==> src/rtl/regfile_writeback.sv <==
// Write-back sequencer for the 32 x 32 register file: merges single-cycle ALU results
// with FIFO-buffered memory results into at most one register-file write per clock.
module regfile_writeback #(
    parameter int DEPTH        = 4,
    parameter int STARVE_LIMIT = 8
) (
    input  logic                    clk,
    input  logic                    rst_n,
    input  logic                    alu_valid_i,
    input  logic [4:0]              alu_addr_i,
    input  logic [31:0]             alu_data_i,
    output logic                    alu_ready_o,
    input  logic                    mem_valid_i,
    output logic                    mem_ready_o,
    input  logic [4:0]              mem_addr_i,
    input  logic [31:0]             mem_data_i,
    output logic [4:0]              wr_addr_o,
    output logic [31:0]             wr_data_o,
    output logic                    reg_write_o,
    output logic [31:0]             pending_o,
    output logic [$clog2(DEPTH):0]  fifo_count_o
);

    localparam int            PW      = $clog2(DEPTH);
    localparam int            CW      = PW + 1;
    localparam logic [CW-1:0] FULL_C  = CW'(DEPTH);
    localparam logic [7:0]    LIMIT_C = 8'(STARVE_LIMIT);

    typedef struct packed {
        logic [4:0]  addr;
        logic [31:0] data;
    } entry_t;

    typedef enum logic {NORMAL, THROTTLE} state_t;

    entry_t        fifo_q [DEPTH];
    logic [PW-1:0] rd_ptr_q, rd_ptr_d, wr_ptr_q, wr_ptr_d;
    logic [CW-1:0] count_q, count_d;
    state_t        state_q, state_d;
    logic [7:0]    starve_q, starve_d;
    logic          reg_write_q, reg_write_d;
    logic [4:0]    wr_addr_q, wr_addr_d;
    logic [31:0]   wr_data_q, wr_data_d;
    logic          fifo_empty, alu_win, fifo_pop, fifo_push;
    logic [31:0]   pending_v;

    assign fifo_empty  = (count_q == '0);
    assign alu_ready_o = (state_q == NORMAL);
    assign mem_ready_o = (count_q < FULL_C) && rst_n;
    assign alu_win     = alu_valid_i && alu_ready_o && (alu_addr_i != 5'd0);
    // The pop decision uses the registered count, so an entry pushed this cycle cannot pop.
    assign fifo_pop    = !alu_win && !fifo_empty;
    assign fifo_push   = mem_valid_i && mem_ready_o && (mem_addr_i != 5'd0);

    // NOTE: every always_comb output gets a default first so no path can infer a latch.
    always_comb begin
        reg_write_d = alu_win || fifo_pop;
        wr_addr_d   = wr_addr_q;
        wr_data_d   = wr_data_q;
        if (alu_win) begin
            wr_addr_d = alu_addr_i;
            wr_data_d = alu_data_i;
        end else if (fifo_pop) begin
            wr_addr_d = fifo_q[rd_ptr_q].addr;
            wr_data_d = fifo_q[rd_ptr_q].data;
        end
        rd_ptr_d = fifo_pop  ? rd_ptr_q + PW'(1) : rd_ptr_q;
        wr_ptr_d = fifo_push ? wr_ptr_q + PW'(1) : wr_ptr_q;
        count_d  = count_q + CW'(fifo_push) - CW'(fifo_pop);
    end

    always_comb begin
        state_d  = state_q;
        starve_d = starve_q;
        case (state_q)
            NORMAL: begin
                if (fifo_pop || fifo_empty) begin
                    starve_d = '0;
                end else if (alu_win) begin
                    starve_d = starve_q + 8'd1;
                    if (starve_d == LIMIT_C) state_d = THROTTLE;
                end
            end
            THROTTLE: begin
                starve_d = '0;
                state_d  = NORMAL;
            end
            default: begin
                starve_d = '0;
                state_d  = NORMAL;
            end
        endcase
    end

    // NOTE: sequential state uses non-blocking assignments so every register samples pre-edge values.
    always_ff @(posedge clk) begin
        if (!rst_n) begin
            state_q     <= NORMAL;
            starve_q    <= '0;
            rd_ptr_q    <= '0;
            wr_ptr_q    <= '0;
            count_q     <= '0;
            reg_write_q <= 1'b0;
            wr_addr_q   <= '0;
            wr_data_q   <= '0;
        end else begin
            state_q     <= state_d;
            starve_q    <= starve_d;
            rd_ptr_q    <= rd_ptr_d;
            wr_ptr_q    <= wr_ptr_d;
            count_q     <= count_d;
            reg_write_q <= reg_write_d;
            wr_addr_q   <= wr_addr_d;
            wr_data_q   <= wr_data_d;
        end
    end

    // NOTE: FIFO storage has no reset; count_q alone decides which slots hold live entries.
    always_ff @(posedge clk) begin
        if (fifo_push) fifo_q[wr_ptr_q] <= '{addr: mem_addr_i, data: mem_data_i};
    end

    always_comb begin
        pending_v = '0;
        for (int i = 0; i < DEPTH; i++) begin
            if (CW'(i) < count_q) pending_v[fifo_q[rd_ptr_q + PW'(i)].addr] = 1'b1;
        end
        if (reg_write_q) pending_v[wr_addr_q] = 1'b1;
        pending_v[0] = 1'b0;
    end

    assign pending_o    = pending_v;
    assign reg_write_o  = reg_write_q;
    assign wr_addr_o    = wr_addr_q;
    assign wr_data_o    = wr_data_q;
    assign fifo_count_o = count_q;

endmodule

==> config.mk <==
export PLATFORM = ihp-sg13g2
export DESIGN_NAME = regfile_writeback
export DESIGN_NICKNAME = d
export VERILOG_FILES = /design/src/rtl/regfile_writeback.sv
export SDC_FILE = /design/constraint.sdc
export NUM_CORES = 1
export LEC_CHECK = 0
export BUFFER_PORTS_ARGS = -buffer_cell sg13g2_buf_2
export CAP_MARGIN = 20
export CORE_MARGIN = 22
export CORE_UTILIZATION = 40
export CTS_BUF_LIST = sg13g2_buf_8
export DETAILED_ROUTE_END_ITERATION = 10
export PLACE_DENSITY = 0.7
export SLEW_MARGIN = 15
export SYNTH_ARGS = -nofsm -noshare
export SYNTH_HDL_FRONTEND = slang
export SYNTH_SLANG_ARGS = --single-unit
export TNS_END_PERCENT = 50
==> constraint.sdc <==
create_clock -name clk -period 1.3 [get_ports clk]
set_input_delay 0.26 -clock clk [delete_from_list [all_inputs] [get_ports clk]]
set_output_delay 0.26 -clock clk [all_outputs]
set_load 0.01 [all_outputs]
==> reports/results.env, run 1 <==
CLOCK_LATENCY_PS=270
FINAL-MAX-SLEW-VIOLATION-COUNT=0
CORE_UM2=49900
RSZ0062_AT_GRT='yes'
PLACE.GP.CONGESTION=0.579
DRT-WIRELENGTH-PER-CELL_UM=29.8
FINAL_NET_COUNT=1544
WORST-ENDPOINT-ARRIVAL_PS=1470
STARTPOINT_TYPE='register'
MOST_COMMON_CELL_AFTER_LAYOUT_FILL_AND_TAPS_ASIDE='tiehi'
REPORT.POWER.TOTAL_uW=17000
AREA_DELTA_SYNTH_FINAL_PCT=27.7
AREA_ENCLOSED_BY_THE_DIE_BOUNDARY_UM2=71800
CLOCK_TRANSITION_TIME_AT_THE_FLIP_FLOP_CLOCK_PINS_OF_THE_WORST_SETUP_AND_HOLD_PATHS_PS=30
LAYOUT.FILLER_CELLS=2730
TIMING_WORST_SETUP_PATH_TYPE='register to primary output'
WORST_R2R_PATH_DEPTH=8
SYNTH.YOSYS.WARNINGS=1
DRT_PRE_ANTENNA_ITERS=4
WORSTSETUPSTARTPOINT='rd_ptr_q[0]'
MULTI_INPUT_AREA_UM2=9050
VIA_COUNT=8624
N_TAP_CELL=0
GRT_PASS1_VIAS=9156
EFFECTIVE_UTILIZATION_AT_FLOORPLAN=0.402
REPORT.FINAL.HOLD_VIOL_COUNT=0
NUMBER_OF_PLACED_INSTANCES_TAPS_INCLUDED=1405
SYNTHXORXNORAREAFRAC=0.00796
CRIT_PATH_END_KIND='primary output'
MIN_PERIOD_PS=1730
DP_HPWL_UM=34400
HOLD_START='alu_data_i[19]'
ANTENNADIODECOUNT=0
SEQ_AREA_FRAC_SYNTH=0.499
TIMING.MAX_CAP.VIOLATIONS=0
MULTIPLEXER_SHARE_OF_THE_SYNTHESIZED_AREA=0.260
SYNTH.CELL_AREA_UM2=20000
SYNTH_FF_TYPE='dfrbpq_1'
FINAL.SETUP.WORST_SLACK_PS=-429
SYNTH_COMB_AREA_LEADER='multiplexers'
NUM_IO_PINS=153
GLOBAL_ROUTE_WIRE_LENGTH_BEFORE_REPAIR_UM=66500
CORE.ROWCOUNT=59
INITIAL_ANTENNA_VIOLATION_COUNT=0
CTS-ROOT-BUF='buf_8'
CTS-ROOT-TO-SINK-BUFFERS=3
FIN_WORST_SKEW_PS=9.50
FLOORPLAN.DIE.WIDTH_UM=268
BUFFER_PORTS.INSERTED=151
GLOBALROUTETOTALUTIL=0.0790
CTS.HTREE.LEVELS=2
WORST-ENDPOINT-REQUIRED_PS=1040
FAILED_CHECKS='negative setup slack'
TYPE_OF_THE_WORST_MIN_DELAY_PATH='primary input to register'
ACHIEVABLE-FREQUENCY_MHz=578
REMAINING_DRC_ERRORS=0
POST_SYNTH_INST_COUNT=935
SYNTH_SIMPLE_GATE_AREA_FRAC=0.132
WORSTREG2REGSTART='fifo_count_o[2]'
GRT_START_MAX_NET_PINS=9
FINISH.CELL_COUNT_WITHOUT_FILLERS=1468
TOTALWIRELENGTH_UM=43800
STATUS='finished with violations'
LAYOUT_COMMON_CELLS='tiehi (204), dfrbpq_1 (199), buf_2 (197), mux2_1 (178), buf_1 (113)'
SLEW_HEADROOM=0.867
FANOUT_VIOLATIONS=0
CTS_SINKS=204
SYNTH_SEQ_CELLS=204
TIMING.CRITICAL_PATH.FANOUT_MAX=7
WORSTMARGINPINSLEW_PS=333
VDD.IR_DROP.WORST_V=0.00924
PWR_DENSITY_CELL_nW_PER_UM2=664
DR.FIRST_ITER.DRC_COUNT=468
FINAL_LAYOUT_SIZE_SUFFIX_GT1_FRAC=0.245
NETLIST-CELL-TYPE-COUNT=36
GRT-OVFL-TOTAL=0
MIN_PATH_CELLS=3
PERIOD_SHARE=1.33
P_LEAK_uW=1.69
FINALSETUPVIOLATIONS=31
ANTENNA_LEFT=0
DIE-HEIGHT_UM=268
CTS-BUFFERS-INSERTED=31
SYNTH_COMPOUND_AREA_FRAC=0.0436
SYN_AREA_PER_CELL_UM2=21.4
SEQ_AREA_UM2=10000
CTS_TREE='built'
ROUTED_VIA_DENSITY=5.87
registers in the layout (all words and copies together) (netlist names), named ones only:
| register | cells |
|---|---|
| fifo_count_o | 3 |
| fifo_q | 148 |
| rd_ptr_q | 2 |
| reg_write_o | 1 |
| starve_q | 8 |
| state_q | 1 |
| wr_addr_o | 5 |
| wr_data_o | 32 |
| wr_ptr_q | 2 |
worst max-delay path, cell delays in order, from the launching register on:
cell and delay (ps):
dfrbpq_2 210, buf_8 100, buf_8 80, mux4_1 260, nand2b_1 70, nor2_1 50
buf_2 110, a22oi_1 90, nand3_1 120, buf_2 120
routing by layer:
layer   global-route usage  routed length [um]
Metal5            0.000429                 175
Metal4            0.000361                1260
Metal3               0.126               19300
Metal2               0.197               23000
where the power goes:
| part | internal [uW] | switching, uW |
|---|---|---|
| Sequential | 9720 | 386 |
| Combinational | 2000 | 1490 |
| Clock | 1880 | 1540 |
| Total | 13600 | 3410 |
what timing repair did:
item,CTS,global route
endpoints found under the setup margin,92,201
setup buffers,15,13
hold buffers,0,0
pin swaps,34,29
resized for setup,56,40
synth_stat cells (all sizes together) (6+ instances only):
master  number  area share
inv         14      0.0038
o21ai       11      0.0050
mux2       178        0.16
nor2       116       0.042
nand3       36       0.016
and2        11      0.0050
mux4        52       0.099
nand2       49       0.018
nor3        50       0.024
nor2b       17      0.0086
dfrbpq     204        0.50
nand2b      11      0.0055
a22oi       61       0.033
xor2         6      0.0043
a21oi        9      0.0043
buf         78       0.053
and3         6      0.0038
kinds of logic (layout without fill, tap and decap cells):
group | Yosys count | in the layout
other | 2 | 205
xor gates and xnor gates | 11 | 11
AOI/OAI and AO/OA | 83 | 83
DFF | 204 | 204
and+or+nand+nor | 313 | 313
muxes | 230 | 230
buffers and inverters | 92 | 422
worst paths after layout:
kind,to,slack [ps]
max reg2reg,fifo_q[0][21],50
min reg2reg,starve_q[0],300
min,wr_data_o[19],180
max,pending_o[21],-430
per-stage QoR:
step	area, um2	worst slack [ps]	hold slack [ps]	utilization	TNS [ps]
finish	25600	-429	179	0.513	-12320
global route	25600	-530	154	0.513	-18690
CTS	25300	-442	156	0.507	-12630
detailed placement	24200	-232	283	0.484	-19600
global placement	24200	-202	280	0.484	-15160
floorplan	21500	-4.56	267	-	-11.4
final cells by class:
type | instances | area share
clock inverter | 2 | 0.000567
multi-input combinational | 637 | 0.353
tie | 205 | 0.0581
sequential | 204 | 0.391
clock buffer | 33 | 0.0304
timing repair buffer | 373 | 0.164
inverter | 14 | 0.00298
(Power assumes the default switching activity.)
==> run 2, diff against run 1 <==
--- a/config.mk
+++ b/config.mk
@@ -5,6 +5,7 @@
 export SDC_FILE = /design/constraint.sdc
 export NUM_CORES = 1
 export LEC_CHECK = 0
+export ABC_AREA = 1
 export BUFFER_PORTS_ARGS = -buffer_cell sg13g2_buf_2
 export CAP_MARGIN = 20
 export CORE_MARGIN = 22
==> reports/results.env, run 2 <==
STATUS='finished with violations'  # unchanged
FAILED_CHECKS='negative setup slack'  # unchanged
ANTENNADIODECOUNT=0  # unchanged
MIN_PERIOD_PS=1870  # was 1730 ps
TIMING_WORST_SETUP_PATH_TYPE='register to primary output'  # unchanged
PERIOD_SHARE=1.44  # was 1.33
DP_HPWL_UM=43000  # was 34400 um
WHS_PS=163  # was 179 ps
REMAINING_DRC_ERRORS=0  # unchanged
ROUTE.METAL3.WL_UM=21600  # was 19300 um
FANOUT_VIOLATIONS=0  # unchanged
DRT-WIRELENGTH-PER-CELL_UM=24.6  # was 29.8 um
WORSTMARGINPINSLEW_PS=263  # was 333 ps
LARGEST-REGISTER='fifo_q'  # unchanged
TOTAL_SWITCHING_POWER_uW=7180  # was 3410 uW
AREA_ENCLOSED_BY_THE_DIE_BOUNDARY_UM2=74800  # was 71800 um2
YOSYSMOSTFREQUENTCELL='nand2_1'  # was dfrbpq_1
POWER.SWITCHING_FRACTION=0.308  # was 0.201
LAYOUT.FILLER_CELLS=3079  # was 2730
PWR_DENSITY_CELL_nW_PER_UM2=835  # was 664 nW/um2
FINAL.SETUP.TNS_PS=-16340  # was -12320 ps
NETLIST-CELL-TYPE-COUNT=31  # was 36
CELL_TYPE_CONTRIBUTING_THE_MOST_TOTAL_CELL_AREA_AFTER_SYNTHESIS='dfrbpq_1'  # unchanged
WORST-ENDPOINT-ARRIVAL_PS=1610  # was 1470 ps
REPORT.FINAL.HOLD_VIOL_COUNT=0  # unchanged
METAL4WIRELENGTH_UM=3180  # was 1260 um
POSTCTSHOLDBUFS=0  # unchanged
MOST_COMMON_CELL_AFTER_LAYOUT_FILL_AND_TAPS_ASIDE='nand2_1'  # was tiehi
RSZ0062_AT_GRT='yes'  # unchanged
P_LEAK_uW=1.64  # was 1.69 uW
GRT-OVFL-TOTAL=0  # unchanged
PWR-SHARE-CLK=0.151  # was 0.201
GRT_PASS1_VIAS=12100  # was 9156
N_TAP_CELL=0  # unchanged
ROUTED_VIA_DENSITY=5.60  # was 5.87
POST_SYNTH_INST_COUNT=1548  # was 935
GLOBALROUTETOTALUTIL=0.0919  # was 0.0790
GLOBAL_ROUTE_WIRE_LENGTH_BEFORE_REPAIR_UM=80800  # was 66500 um
PLACE.GP.CONGESTION=0.564  # was 0.579
CLOCK_LATENCY_PS=270  # about the same
FINAL_LAYOUT_SIZE_SUFFIX_GT1_FRAC=0.219  # was 0.245
YOSYS-TOP-CELLS-COUNT='nand2_1 (329), nor2_1 (222), dfrbpq_1 (204)'  # was dfrbpq_1 (204), mux2_1 (178), nor2_1 (114)
SEQ_POWER_SHARE=0.490  # was 0.594
CLOCK_TRANSITION_TIME_AT_THE_FLIP_FLOP_CLOCK_PINS_OF_THE_WORST_SETUP_AND_HOLD_PATHS_PS=40  # was 30 ps
SYNTH.CELL_AREA_UM2=21100  # was 20000 um2
DR.FIRST_ITER.DRC_COUNT=647  # was 468
CTS_SINKS=204  # unchanged
CORE.ROWCOUNT=60  # was 59
BUFFER_PORTS.INSERTED=151  # unchanged
FIN_WORST_SKEW_PS=6.82  # was 9.50 ps
INITIAL_ANTENNA_VIOLATION_COUNT=0  # unchanged
FINAL-MAX-SLEW-VIOLATION-COUNT=0  # unchanged
TYPE_OF_THE_WORST_MIN_DELAY_PATH='primary input to register'  # unchanged
GRT_START_MAX_NET_PINS=9  # unchanged
CTS-BUFFERS-INSERTED=31  # unchanged
TIMING.MAX_CAP.VIOLATIONS=0  # unchanged
ACHIEVABLE-FREQUENCY_MHz=535  # was 578 MHz
LARGEST_REG_FLOPS=148  # unchanged
VDD.IR_DROP.WORST_V=0.0213  # was 0.00924 V
P_INT_uW=16100  # was 13600 uW
SYNTH.AREA.TOP_CELLS='dfrbpq_1 (47%), nand2_1 (11%), o21ai_1 (8.7%)'  # was dfrbpq_1 (50%), mux2_1 (16%), mux4_1 (9.9%)
SYNTH.YOSYS.WARNINGS=1  # unchanged
COMBINATIONALPOWERSHARE=0.359  # was 0.205
SEQ_AREA_FRAC_SYNTH=0.474  # was 0.499
CTS.HTREE.LEVELS=2  # unchanged
DRT_PRE_ANTENNA_ITERS=5  # was 4
WORST-ENDPOINT-REQUIRED_PS=1040  # about the same
FINAL.SETUP.WORST_SLACK_PS=-570  # was -429 ps
STARTPOINT_TYPE='register'  # unchanged
SLEW_HEADROOM=0.895  # was 0.867
SYNTH_SEQ_CELLS=204  # unchanged
FRACTION_OF_SYNTHESIZED_CELL_AREA_TAKEN_BY_THE_TOP_AREA_CELL_TYPE=0.474  # was 0.499
FINALSETUPVIOLATIONS=31  # unchanged
AREA_DELTA_SYNTH_FINAL_PCT=32.4  # was 27.7%
CTS_TREE='built'  # unchanged
CORE_UM2=51900  # was 49900 um2
CTS-ROOT-BUF='buf_8'  # unchanged
ANTENNA_LEFT=0  # unchanged
EFFECTIVE_UTILIZATION_AT_FLOORPLAN=0.406  # was 0.402
SYN_AREA_PER_CELL_UM2=13.6  # was 21.4 um2
CTS-ROOT-TO-SINK-BUFFERS=3  # unchanged
FLOORPLAN.DIE.WIDTH_UM=273  # was 268 um
NUM_IO_PINS=153  # unchanged
TOTALWIRELENGTH_UM=53700  # was 43800 um
LAYOUT_COMMON_CELLS='nand2_1 (291), buf_2 (205), tiehi (204), o21ai_1 (201), dfrbpq_1 (201)'  # was tiehi (204), dfrbpq_1 (199), buf_2 (197), mux2_1 (178), buf_1 (113)
VIA_COUNT=12200  # was 8624
SYNTH_FF_TYPE='dfrbpq_1'  # unchanged
DIE-HEIGHT_UM=273  # was 268 um
TIMING.CRITICAL_PATH.FANOUT_MAX=8  # was 7
ROUTEDLENGTHMETAL2_UM=28800  # was 23000 um
FINAL_NET_COUNT=2256  # was 1544
CRIT_PATH_END_KIND='primary output'  # unchanged
[run 2: layout make-up]
cell class | count | area [um2] | share of cell area
Inverter | 143 | 836 | 0.0300
Clock inverter | 1 | 5.44 | 0.000195
Timing Repair Buffer | 486 | 5100 | 0.183
Sequential cell | 204 | 10000 | 0.358
Multi-Input combinational cell | 1107 | 9670 | 0.346
Clock buffer | 34 | 802 | 0.0287
Tie cell | 205 | 1490 | 0.0533
[run 2: through the flow]
stage | worst slack (ps) | utilization | area, um2 | power (uW) | cells
after CTS | -528 | 0.526 | 27300 | 22800 | 2165
after floorplan | -31.6 | - | 22600 | 15600 | 1751
after detailed placement | -367 | 0.500 | 26000 | 18700 | 2118
final | -570 | 0.537 | 27900 | 23300 | 2180
after global routing | -705 | 0.537 | 27900 | 24500 | 2180
after global placement | -313 | 0.500 | 26000 | 18500 | 2118
[run 2: worst paths after layout]
path / cells past startpoint / slack (ps) / endpoint / startpoint
setup reg to reg: 11 / 50 / fifo_q[3][30] / fifo_count_o[2]
hold reg to reg: 1 / 270 / starve_q[0] / starve_q[0]
setup / recovery: 13 / -570 / pending_o[22] / rd_ptr_q[0]
hold / removal: 3 / 160 / wr_data_o[24] / alu_data_i[24]
[run 2: kinds of logic (layout without fill, tap and decap cells)]
| family | Yosys count | count (layout) | share of synthesized area |
|---|---|---|---|
| simple gates | 704 | 704 | 0.258 |
| flops | 204 | 204 | 0.474 |
| other cells | 2 | 205 | 0.000689 |
| xor+xnor | 4 | 4 | 0.00276 |
| compound gates | 399 | 399 | 0.177 |
| buf+inv | 235 | 664 | 0.0873 |
[run 2: metal layers]
layer,track usage,vias up,share of wire
Metal5,0,-,0.0017
Metal3,0.134,413,0.40
Metal4,0.00526,16,0.059
Metal1,-,6270,-
Metal2,0.241,5516,0.54
[run 2: power groups by stage]
stage	combinational, uW	clock [uW]	sequential, uW
floorplan	4250	0	11300
global placement	7060	0	11400
detailed placement	7200	0	11500
CTS	7820	3550	11400
global route	9190	3770	11500
finish	8370	3520	11400
[run 2: worst max-delay path, cell delays in order (launching register included)]
cell and delay [ps]:
dfrbpq_2 240, buf_8 100, inv_4 40, nand2_1 50, nand2_2 70, o21ai_1 120, buf_2 130, nand2_2 60
buf_1 80, nor2_2 110, buf_2 120, a22oi_1 60, nand2_1 60, buf_2 90
[run 2: timing repair]
action                                  4_1_cts  5_1_grt
pin swaps                                    30       40
endpoints found under the setup margin      101      209
resized for setup                           100       92
setup buffers                                12       15
